==> config.mk <==
export PLATFORM = ihp-sg13g2
export DESIGN_NAME = oam_dma_flat
export DESIGN_NICKNAME = d
export VERILOG_FILES = /design/src/rtl/oam_dma_if.sv /design/src/rtl/oam_dma.sv /design/src/flat_wrapper.sv
export SDC_FILE = /design/constraint.sdc
export NUM_CORES = 1
export LEC_CHECK = 0
export ABC_AREA = 0
export ABC_CLOCK_PERIOD_IN_PS = 1700
export BUFFER_PORTS_ARGS = -buffer_cell sg13g2_buf_2
export CAP_MARGIN = 20
export CORE_MARGIN = 30
export CORE_UTILIZATION = 40
export DETAILED_ROUTE_END_ITERATION = 12
export GPL_ROUTABILITY_DRIVEN = 0
export PLACE_DENSITY = 0.65
export RECOVER_POWER = 25
export REMOVE_ABC_BUFFERS = 1
export SLEW_MARGIN = 15
export SYNTH_ARGS = -nofsm -noshare
export SYNTH_HDL_FRONTEND = slang
export SYNTH_SLANG_ARGS = --single-unit
export TNS_END_PERCENT = 5
==> constraint.sdc <==
create_clock -name clk -period 1.7 [get_ports clk]
set_input_delay 0.34 -clock clk [delete_from_list [all_inputs] [get_ports clk]]
set_output_delay 0.34 -clock clk [all_outputs]
set_load 0.02 [all_outputs]
==> src/rtl/oam_dma_if.sv <==
`default_nettype none
//------------------------------------------------------------------------------
// Module      : mem_if
// Description : Shared BRAM-region memory bus. The master drives address,
//               write data and write strobe; the addressed slave returns
//               registered read data one cycle after the address.
// Revision    : 1.0 - initial release
//------------------------------------------------------------------------------
interface mem_if;
    logic [15:0] addr_select;
    logic [7:0]  write_value;
    logic        write_enable;
    logic [7:0]  read_out;

    modport master (
        output addr_select,
        output write_value,
        output write_enable,
        input  read_out
    );

    modport slave (
        input  addr_select,
        input  write_value,
        input  write_enable,
        output read_out
    );
endinterface
`default_nettype wire

==> src/rtl/oam_dma.sv <==
`default_nettype none
//------------------------------------------------------------------------------
// Module      : oam_dma
// Description : Sprite-attribute DMA. On a 0xFF46 write it copies LEN bytes
//               from the selected source page (echo RAM remapped to work RAM)
//               into OAM at DST_BASE, one byte every three cycles (RD, CAP,
//               WR). Optional macro OAM_DMA_RESTART_EN lets a trigger while
//               busy restart the copy from byte 0.
// Revision    : 1.0 - initial release
//------------------------------------------------------------------------------
module oam_dma #(
    parameter int          LEN      = 160,
    parameter logic [15:0] DST_BASE = 16'hFE00
) (
    input  logic       clk,
    input  logic       rst_n,
    input  logic       trig,
    input  logic [7:0] trig_page,
    mem_if.master      bus,
    output logic       busy,
    output logic       done
);

    localparam logic [1:0] c_st_idle  = 2'd0;
    localparam logic [1:0] c_st_rd    = 2'd1;
    localparam logic [1:0] c_st_cap   = 2'd2;
    localparam logic [1:0] c_st_wr    = 2'd3;
    localparam logic [7:0] c_last_idx = 8'(LEN - 1);

    logic [1:0] r_state;
    logic [1:0] w_state_nxt;
    logic [7:0] r_idx;
    logic [7:0] w_idx_nxt;
    logic [7:0] r_src_hi;
    logic [7:0] w_src_hi_nxt;
    logic [7:0] r_data_q;
    logic       r_done;
    logic       w_done_nxt;
    logic [7:0] w_remap_page;
    logic       w_restart;

    // Echo RAM pages 0xE0-0xFF alias work RAM 0x20 pages lower
    assign w_remap_page = (trig_page >= 8'hE0) ? (trig_page - 8'h20) : trig_page;

`ifdef OAM_DMA_RESTART_EN
    assign w_restart = trig && (r_state != c_st_idle);
`else
    assign w_restart = 1'b0;
`endif

    // State, byte index, source page and done pulse registers
    always_ff @(posedge clk or negedge rst_n) begin
        if (!rst_n) begin
            r_state  <= c_st_idle;
            r_idx    <= 8'd0;
            r_src_hi <= 8'd0;
            r_done   <= 1'b0;
        end else begin
            r_state  <= w_state_nxt;
            r_idx    <= w_idx_nxt;
            r_src_hi <= w_src_hi_nxt;
            r_done   <= w_done_nxt;
        end
    end

    // Capture the slave's registered read data during CAP
    always_ff @(posedge clk or negedge rst_n) begin
        if (!rst_n) begin
            r_data_q <= 8'd0;
        end else if (r_state == c_st_cap) begin
            r_data_q <= bus.read_out;
        end
    end

    // Next-state logic; a restart overrides everything, including the done pulse
    always_comb begin
        w_state_nxt  = r_state;
        w_idx_nxt    = r_idx;
        w_src_hi_nxt = r_src_hi;
        w_done_nxt   = 1'b0;
        case (r_state)
            c_st_idle: begin
                if (trig) begin
                    w_src_hi_nxt = w_remap_page;
                    w_idx_nxt    = 8'd0;
                    w_state_nxt  = c_st_rd;
                end
            end
            c_st_rd:  w_state_nxt = c_st_cap;
            c_st_cap: w_state_nxt = c_st_wr;
            c_st_wr: begin
                if (r_idx == c_last_idx) begin
                    w_state_nxt = c_st_idle;
                    w_done_nxt  = 1'b1;
                end else begin
                    w_idx_nxt   = r_idx + 8'd1;
                    w_state_nxt = c_st_rd;
                end
            end
            default: w_state_nxt = c_st_idle;
        endcase
        if (w_restart) begin
            w_src_hi_nxt = w_remap_page;
            w_idx_nxt    = 8'd0;
            w_state_nxt  = c_st_rd;
            w_done_nxt   = 1'b0;
        end
    end

    // Bus outputs decoded from registered state only; destination low byte wraps without carry
    always_comb begin
        bus.addr_select  = 16'h0000;
        bus.write_value  = 8'h00;
        bus.write_enable = 1'b0;
        case (r_state)
            c_st_rd, c_st_cap: begin
                bus.addr_select = {r_src_hi, r_idx};
            end
            c_st_wr: begin
                bus.addr_select  = {DST_BASE[15:8], DST_BASE[7:0] + r_idx};
                bus.write_value  = r_data_q;
                bus.write_enable = 1'b1;
            end
            default: ;
        endcase
    end

    assign busy = (r_state != c_st_idle);
    assign done = r_done;

endmodule
`default_nettype wire

==> src/flat_wrapper.sv <==
// flat-port wrapper written by rule: the top's interface ports become plain ports
module oam_dma_flat 
#(
    parameter int          LEN      = 160,
    parameter logic [15:0] DST_BASE = 16'hFE00
)
  (clk, rst_n, trig, trig_page, busy, done, bus_addr_select, bus_write_value, bus_write_enable, bus_read_out);
  mem_if bus_i ();
  input  logic clk;
  input  logic rst_n;
  input  logic trig;
  input  logic [7:0] trig_page;
  output logic busy;
  output logic done;
  output wire logic [$bits(bus_i.addr_select)-1:0] bus_addr_select;
  output wire logic [$bits(bus_i.write_value)-1:0] bus_write_value;
  output wire logic [$bits(bus_i.write_enable)-1:0] bus_write_enable;
  input wire logic [$bits(bus_i.read_out)-1:0] bus_read_out;
  assign bus_addr_select = bus_i.addr_select;
  assign bus_write_value = bus_i.write_value;
  assign bus_write_enable = bus_i.write_enable;
  assign bus_i.read_out = bus_read_out;
  oam_dma #(.LEN(LEN), .DST_BASE(DST_BASE)) u_core (.clk(clk), .rst_n(rst_n), .trig(trig), .trig_page(trig_page), .bus(bus_i), .busy(busy), .done(done));
endmodule
==> ihp-sg13g2_excerpts/config.mk <==
# From ihp-sg13g2/config.mk (excerpt)
# The design's config.mk overrides what is set with ?=.
export DONT_USE_CELLS += \
sg13g2_lgcp_1 \
sg13g2_sighold \
sg13g2_slgcp_1 \
sg13g2_dfrbp_2
export IO_PLACER_V ?= Metal2
export IO_PLACER_H ?= Metal3
export MIN_ROUTING_LAYER    ?= Metal2
export MAX_ROUTING_LAYER    ?= Metal5
==> ihp-sg13g2_excerpts/tech.lef <==
# From ihp-sg13g2/lef/sg13g2_tech.lef (excerpt)
LAYER Metal2
  TYPE ROUTING ;
  DIRECTION VERTICAL ;
  PITCH 0.48 ;
  WIDTH 0.20 ;
END Metal2
LAYER Metal3
  TYPE ROUTING ;
  DIRECTION HORIZONTAL ;
  PITCH 0.42 ;
  WIDTH 0.20 ;
END Metal3
LAYER Metal4
  TYPE ROUTING ;
  DIRECTION VERTICAL ;
  PITCH 0.48 ;
  WIDTH 0.20 ;
END Metal4
LAYER Metal5
  TYPE ROUTING ;
  DIRECTION HORIZONTAL ;
  PITCH 0.42 ;
  WIDTH 0.20 ;
END Metal5
# From ihp-sg13g2/lef/sg13g2_stdcell.lef (excerpt)
SITE CoreSite
  CLASS CORE ;
  SIZE 0.48 BY 3.78 ;
END CoreSite
==> ihp-sg13g2_excerpts/setRC.tcl <==
# From ihp-sg13g2/setRC.tcl (excerpt)
# Resistance in kohm and capacitance in pF, per um of wire. Final timing uses extracted values instead.
set_layer_rc -layer Metal2 -resistance 2.53519E-03 -capacitance 1.69121E-04
set_layer_rc -layer Metal3 -resistance 1.54329E-03 -capacitance 1.82832E-04
set_layer_rc -layer Metal4 -resistance 6.31424E-04 -capacitance 1.66454E-04
set_layer_rc -layer Metal5 -resistance 6.84051E-04 -capacitance 8.57431E-05
set_wire_rc -signal -resistance 2.07259E-03 -capacitance 1.73072E-04
set_wire_rc -clock -resistance 2.48603E-03 -capacitance 1.44812E-04
==> ihp-sg13g2_excerpts/cells.lib <==
/* Excerpt of the cell library that the flow read, with its values unchanged. Cells: for some kinds
   of gate, the type with the most instances after synthesis. It also covers part of the worst setup
   path after layout. Delay tables are given for some arcs of that path, cut to the rows and columns
   near its slews and loads. The other tables are samples, cut to their first index points. Other
   cells, attributes and tables are omitted. */
/* ihp-sg13g2/lib/sg13g2_stdcell_typ_1p20V_25C.lib */
library (sg13g2_stdcell_typ_1p20V_25C) {
  delay_model : table_lookup;
  capacitive_load_unit (1,pf);
  leakage_power_unit : "1pW";
  time_unit : "1ns";
  voltage_unit : "1V";
  input_threshold_pct_fall : 50;
  input_threshold_pct_rise : 50;
  nom_temperature : 25;
  nom_voltage : 1.2;
  output_threshold_pct_fall : 50;
  output_threshold_pct_rise : 50;
  slew_lower_threshold_pct_fall : 20;
  slew_lower_threshold_pct_rise : 20;
  slew_upper_threshold_pct_fall : 80;
  slew_upper_threshold_pct_rise : 80;
  operating_conditions (sg13g2_stdcell_typ_1p20V_25C) {
    process : 1;
    temperature : 25;
    voltage : 1.2;
  }
  lu_table_template (TIMING_DELAY_7x7ds1) {
    variable_1 : input_net_transition;
    variable_2 : total_output_net_capacitance;
  }
  power_lut_template (passive_POWER_7x1ds1) {
    variable_1 : input_transition_time;
  }
  cell (sg13g2_a21oi_1) {
    area : 9.072;
    cell_leakage_power : 114.477;
    pin (Y) {
      direction : "output";
      function : "!((A1*A2)+B1)";
      timing () {
        related_pin : "A1";
        timing_sense : negative_unate;
        timing_type : combinational;
        cell_rise (TIMING_DELAY_7x7ds1) {
          index_1 ("0.0186, 0.0966, 0.174, 0.3294");
          index_2 ("0.001, 0.0234");
          values ( \
            "0.0469102, 0.178703", \
            "0.0726478, 0.211162", \
            "0.0867366, 0.238452", \
            "0.104241, 0.286579" \
          );
        }
      }
    }
    pin (A1) {
      direction : "input";
      capacitance : 0.00301392;
    }
    pin (A2) {
      direction : "input";
      capacitance : 0.00304949;
    }
    pin (B1) {
      direction : "input";
      capacitance : 0.00287829;
    }
  }
  cell (sg13g2_and2_1) {
    area : 9.072;
    cell_leakage_power : 137.61;
    pin (X) {
      direction : "output";
      function : "(A*B)";
    }
    pin (A) {
      direction : "input";
      capacitance : 0.00254256;
    }
    pin (B) {
      direction : "input";
      capacitance : 0.00253612;
    }
  }
  cell (sg13g2_buf_1) {
    area : 7.2576;
    pin (X) {
      direction : "output";
      function : "A";
      timing () {
        related_pin : "A";
        timing_sense : positive_unate;
        timing_type : combinational;
        cell_rise (TIMING_DELAY_7x7ds1) {
          index_1 ("0.0186, 0.0966");
          index_2 ("0.0234, 0.039");
          values ( \
            "0.115315, 0.158891", \
            "0.149228, 0.192875" \
          );
        }
      }
    }
    pin (A) {
      direction : "input";
      capacitance : 0.00226339;
    }
  }
  cell (sg13g2_buf_2) {
    area : 9.072;
    pin (X) {
      direction : "output";
      function : "A";
      timing () {
        related_pin : "A";
        timing_sense : positive_unate;
        timing_type : combinational;
        cell_rise (TIMING_DELAY_7x7ds1) {
          index_1 ("0.0186, 0.0966");
          index_2 ("0.001, 0.0468");
          values ( \
            "0.0560683, 0.126202", \
            "0.0935084, 0.164723" \
          );
        }
      }
    }
    pin (A) {
      direction : "input";
      capacitance : 0.00261926;
    }
  }
  cell (sg13g2_dfrbpq_1) {
    area : 48.9888;
    cell_leakage_power : 510.516;
    pin (Q) {
      direction : "output";
      function : "IQ";
      timing () {
        related_pin : "CLK";
        timing_sense : non_unate;
        timing_type : rising_edge;
        cell_rise (TIMING_DELAY_7x7ds1) {
          index_1 ("0.0186, 0.0966");
          index_2 ("0.001, 0.0234");
          values ( \
            "0.156312, 0.221556", \
            "0.193883, 0.259702" \
          );
        }
      }
    }
    pin (CLK) {
      direction : "input";
      capacitance : 0.00276968;
      internal_power () {
        rise_power (passive_POWER_7x1ds1) {
          index_1 ("0.0186, 0.0966, 0.174");
          values ( \
            "0.0110468, 0.0106605, 0.0106869" \
          );
        }
      }
    }
    pin (D) {
      direction : "input";
      capacitance : 0.00141962;
    }
    pin (RESET_B) {
      direction : "input";
      capacitance : 0.00508666;
    }
    ff (IQ,IQN) {
      clear : "RESET_B'";
      clocked_on : "CLK";
      next_state : "D";
    }
  }
  cell (sg13g2_inv_1) {
    area : 5.4432;
    pin (Y) {
      direction : "output";
      function : "!(A)";
      timing () {
        related_pin : "A";
        timing_sense : negative_unate;
        timing_type : combinational;
        cell_fall (TIMING_DELAY_7x7ds1) {
          index_1 ("0.0966, 0.174");
          index_2 ("0.039, 0.0648");
          values ( \
            "0.155482, 0.21366", \
            "0.196172, 0.259858" \
          );
        }
      }
    }
    pin (A) {
      direction : "input";
      capacitance : 0.00286745;
    }
  }
}
# --- Use of the excerpt's cells after synthesis ---
synth_cells_by_type:
  columns: ["cell", "count", "area_um2"]
  rows:
  - ["dfrbpq_1", 27, 1322.7]
  - ["a21oi_1", 16, 145.2]
  - ["and2_1", 16, 145.2]
  - ["inv_1", 9, 49.0]
  - ["buf_1", 5, 36.3]
  - ["buf_2", 2, 18.1]
  - ["other types (14)", 62, 714.9]
  - ["total", 137, 2431.3]

# --- Slew, load and delay along the final worst setup path ---
# Loads are pin plus wire capacitance. Wire resistance can move a delay away from a plain table lookup.
layout_path_start:
  kind: "reg-to-output"
  launch_clock_arrival_ns: 0.1919
layout_path_arcs:
  columns: ["cell", "pins", "edges", "wire_delay_in_ns", "input_transition_ns", "output_load_pF", "cell_delay_ns", "t_out_ns"]
  rows:
  - ["dfrbpq_1", "CLK->Q", "rise->rise", 0.0000, 0.0452, 0.0213, 0.2283, 0.4202]
  - ["buf_1", "A->X", "rise->rise", 0.0003, 0.0938, 0.0386, 0.1900, 0.6105]
  - ["inv_1", "A->Y", "rise->fall", 0.0005, 0.1627, 0.0406, 0.1938, 0.8048]
  - ["a21oi_1", "A1->Y", "fall->rise", 0.0008, 0.1490, 0.0044, 0.1049, 0.9104]
  - ["buf_2", "A->X", "rise->rise", 0.0000, 0.0676, 0.0271, 0.1196, 1.0301]
layout_path_end:
  t_arrival_ns: 1.0307
  required_time_ns: 1.3600
  path_slack_ns: 0.3293

==> run metrics <==
Routed Wire Length=5330 microns; measured slew at the worst slew-check pin=0.229 ns; Metal3 Track Usage GR=0.0611; total power=2.67 mW; # rows=20; root buffer cell=buf_4; fmax=730 MHz; CTS sink count=27; setup violators final=0; hold_buf cts=0; Synth Area per Inst=17.7 sq um; slowest stage delay, CP=0.23 ns; GRT Util Overall=0.0375; WP data arrival=1.03 ns; Clock Power Share=0.090; mean routed wirelength per cell=28.1 microns; antenna fix cells=0; CP Buf/Inv Count=3; I/O Pins=46; P_leak=198 nW; Metal2 usage=0.0923; yosys warns=1; wire length on Metal2=2860 microns; status=completed; top cells by count, synth=27 x dfrbpq_1, 16 x a21oi_1, 16 x and2_1; Reg power frac=0.515; Required @ worst endpoint=1.36 ns; Crit Path Category=flop to output pin; grt total ovfl=0; pin count of the biggest net entering global routing=9; Die Y=138 microns; clock buffers created by TritonCTS=5; Post-Syn Area=2430 sq um; synthesized flop and latch total=27; hold path cells=3; HP Start=trig_page[3]; Switching Share=0.317; CP startpoint=u_core.r_state[0]; Setup crit start kind=flop; Post-CTS Setup Bufs=0; Top FF cell, synth=dfrbpq_1; Min-Delay Endpoint=u_core.r_src_hi[3]; hold slack=0.307 ns; Internal=1.83 mW; worst skew pair latency=0.20 ns; Peak VDD IR=4.18 mV; Initial Util=0.416; vias in the first global route=1095; n_taps=0; area delta synth->final=19.8%; synth top area cells=dfrbpq_1 54%, mux2_1 9.0%, a21oi_1 6.0%; CTS tree=done; clk buf depth=2; Metal4 Use GR=0; max-fanout violation count=0; Worst path slowest cell=dfrbpq_1; count leader, synth=dfrbpq_1; Die Width=138 microns; # DRC=0; number of nets in the layout=210; Reg2Reg Depth=4; final number of hold-violating endpoints=0; setup TNS=0 ns; Gate Count Post-Synth=137; CTS resizes=0; sw power=849 uW; Finished Core Util=0.498; max_cap viols=0; vias=1111; Worst Clk Skew=0.00540 ns; initial DRC count=47; Tcrit/Tclk final=0.806; Vias/cell=5.85; Max Slew Vio Count=0; area share of the largest cell type after synthesis=0.544; DPL Wire Length=4380 microns; core area=5840 sq um; RSZ-0062 raised after global routing=false; H-tree Lvls=2; Slew Limit Headroom=0.909; reg2reg start=u_core.r_state[1]; worst-path maximum fanout=8; Die Area=19000 sq um; worst-path cell chain=buf_1 -> inv_1 -> a21oi_1 -> buf_2; crit-path leading delay family=buffers and inverters; Cell variety after synth=20; cell area power density=918 nW/um^2; Metal4 WL post-DR=53 microns; Gate power share=0.394; initial antenna violation count=0; Hold Path Class=primary input to flop; Metal3 wire length=2420 microns; sequential area share after synthesis=0.544; IO Port Bufs=45; first-pass GRT wire length=7880 microns; Clock transition at path regs=0.05 ns; gr busiest metal=Metal2; fraction of layout cells with a size suffix above 1=0.268; Post-DRT Antenna Nets=0; first-pass detailed-route iteration total=4; R2R Path End=u_core.r_src_hi[6]; R2R setup slack=0.57 ns; Crit. End Element=output pin; Synth area leader=dfrbpq_1; final worst path period need=1.37 ns
-- how the worst max path moves through the flow --
stage,slack [ns],to,depth (start not counted)
5_1_grt,0.22,bus_addr_select[9],4
3_3_place_gp,0.56,bus_addr_select[13],4
2_1_floorplan,0.53,u_core.r_src_hi[6],3
3_5_place_dp,0.53,bus_addr_select[13],4
6_report,0.33,bus_addr_select[9],4
4_1_cts,0.31,bus_addr_select[9],4
-- registers in the layout, indices dropped and copies added (netlist names) --
register / cells
u_core.r_data_q: 8
u_core.r_idx: 8
u_core.r_src_hi: 8
u_core.r_state: 2
u_core.done: 1
-- layout make-up --
type / instances / area, sq um
fillers: 341 / 2930
flip-flops and latches: 27 / 1320
multi-input cells: 93 / 982
repair buffers: 55 / 481
clock buffers: 5 / 72.6
inverters: 9 / 49.0
clock inverters: 1 / 5.44
-- cell families (layout without fill, tap and decap cells) --
group	Yosys count	count (layout)	share of synthesized area
and+or+nand+nor	50	50	0.184
AOI/OAI and AO/OA	29	29	0.118
DFF	27	27	0.544
buffers and inverters	17	70	0.0522
muxes	12	12	0.0896
xor gates and xnor gates	2	2	0.0119
-- layer usage --
metal	up-vias	part of all wire
Metal1	594	-
Metal2	497	0.54
Metal3	20	0.45
Metal4	0	0.0099
Metal5	-	0
-- worst reg2reg max path, delay by kind of cell (launching register included) --
family,cells,stage delay (ns)
buf+inv,1,0.17
flops,1,0.22
mux,1,0.18
simple gates,2,0.44
-- cell usage in the layout, fill, tap and decap left out, drive strengths merged --
master / synthesis / layout
a221oi: 2 / 2
nand2: 8 / 8
buf: 8 / 60
o21ai: 8 / 8
and4: 3 / 3
nor2b: 10 / 10
nor2: 8 / 8
nand4: 2 / 2
or3: 1 / 1
inv: 9 / 10
dfrbpq: 27 / 27
a21o: 2 / 2
and2: 16 / 16
xor2: 2 / 2
mux2: 12 / 12
a21oi: 17 / 17
nand3: 2 / 2
-- power by group through the flow --
stage	logic, mW	registers, mW	clock network (mW)
after CTS	1.08	1.38	0.249
after detailed placement	1.07	1.40	0
after global placement	1.06	1.38	0
after global routing	1.15	1.41	0.269
after floorplan	0.642	1.37	0
final	1.05	1.38	0.242
-- metrics by stage --
stage	worst slack, ns	instances	cell area, sq um
6_report	0.329	190	2910
5_1_grt	0.221	190	2910
4_1_cts	0.312	190	2910
3_5_place_dp	0.532	184	2840
3_3_place_gp	0.562	184	2840
2_1_floorplan	0.526	129	2350
(Power assumes the default switching activity.)
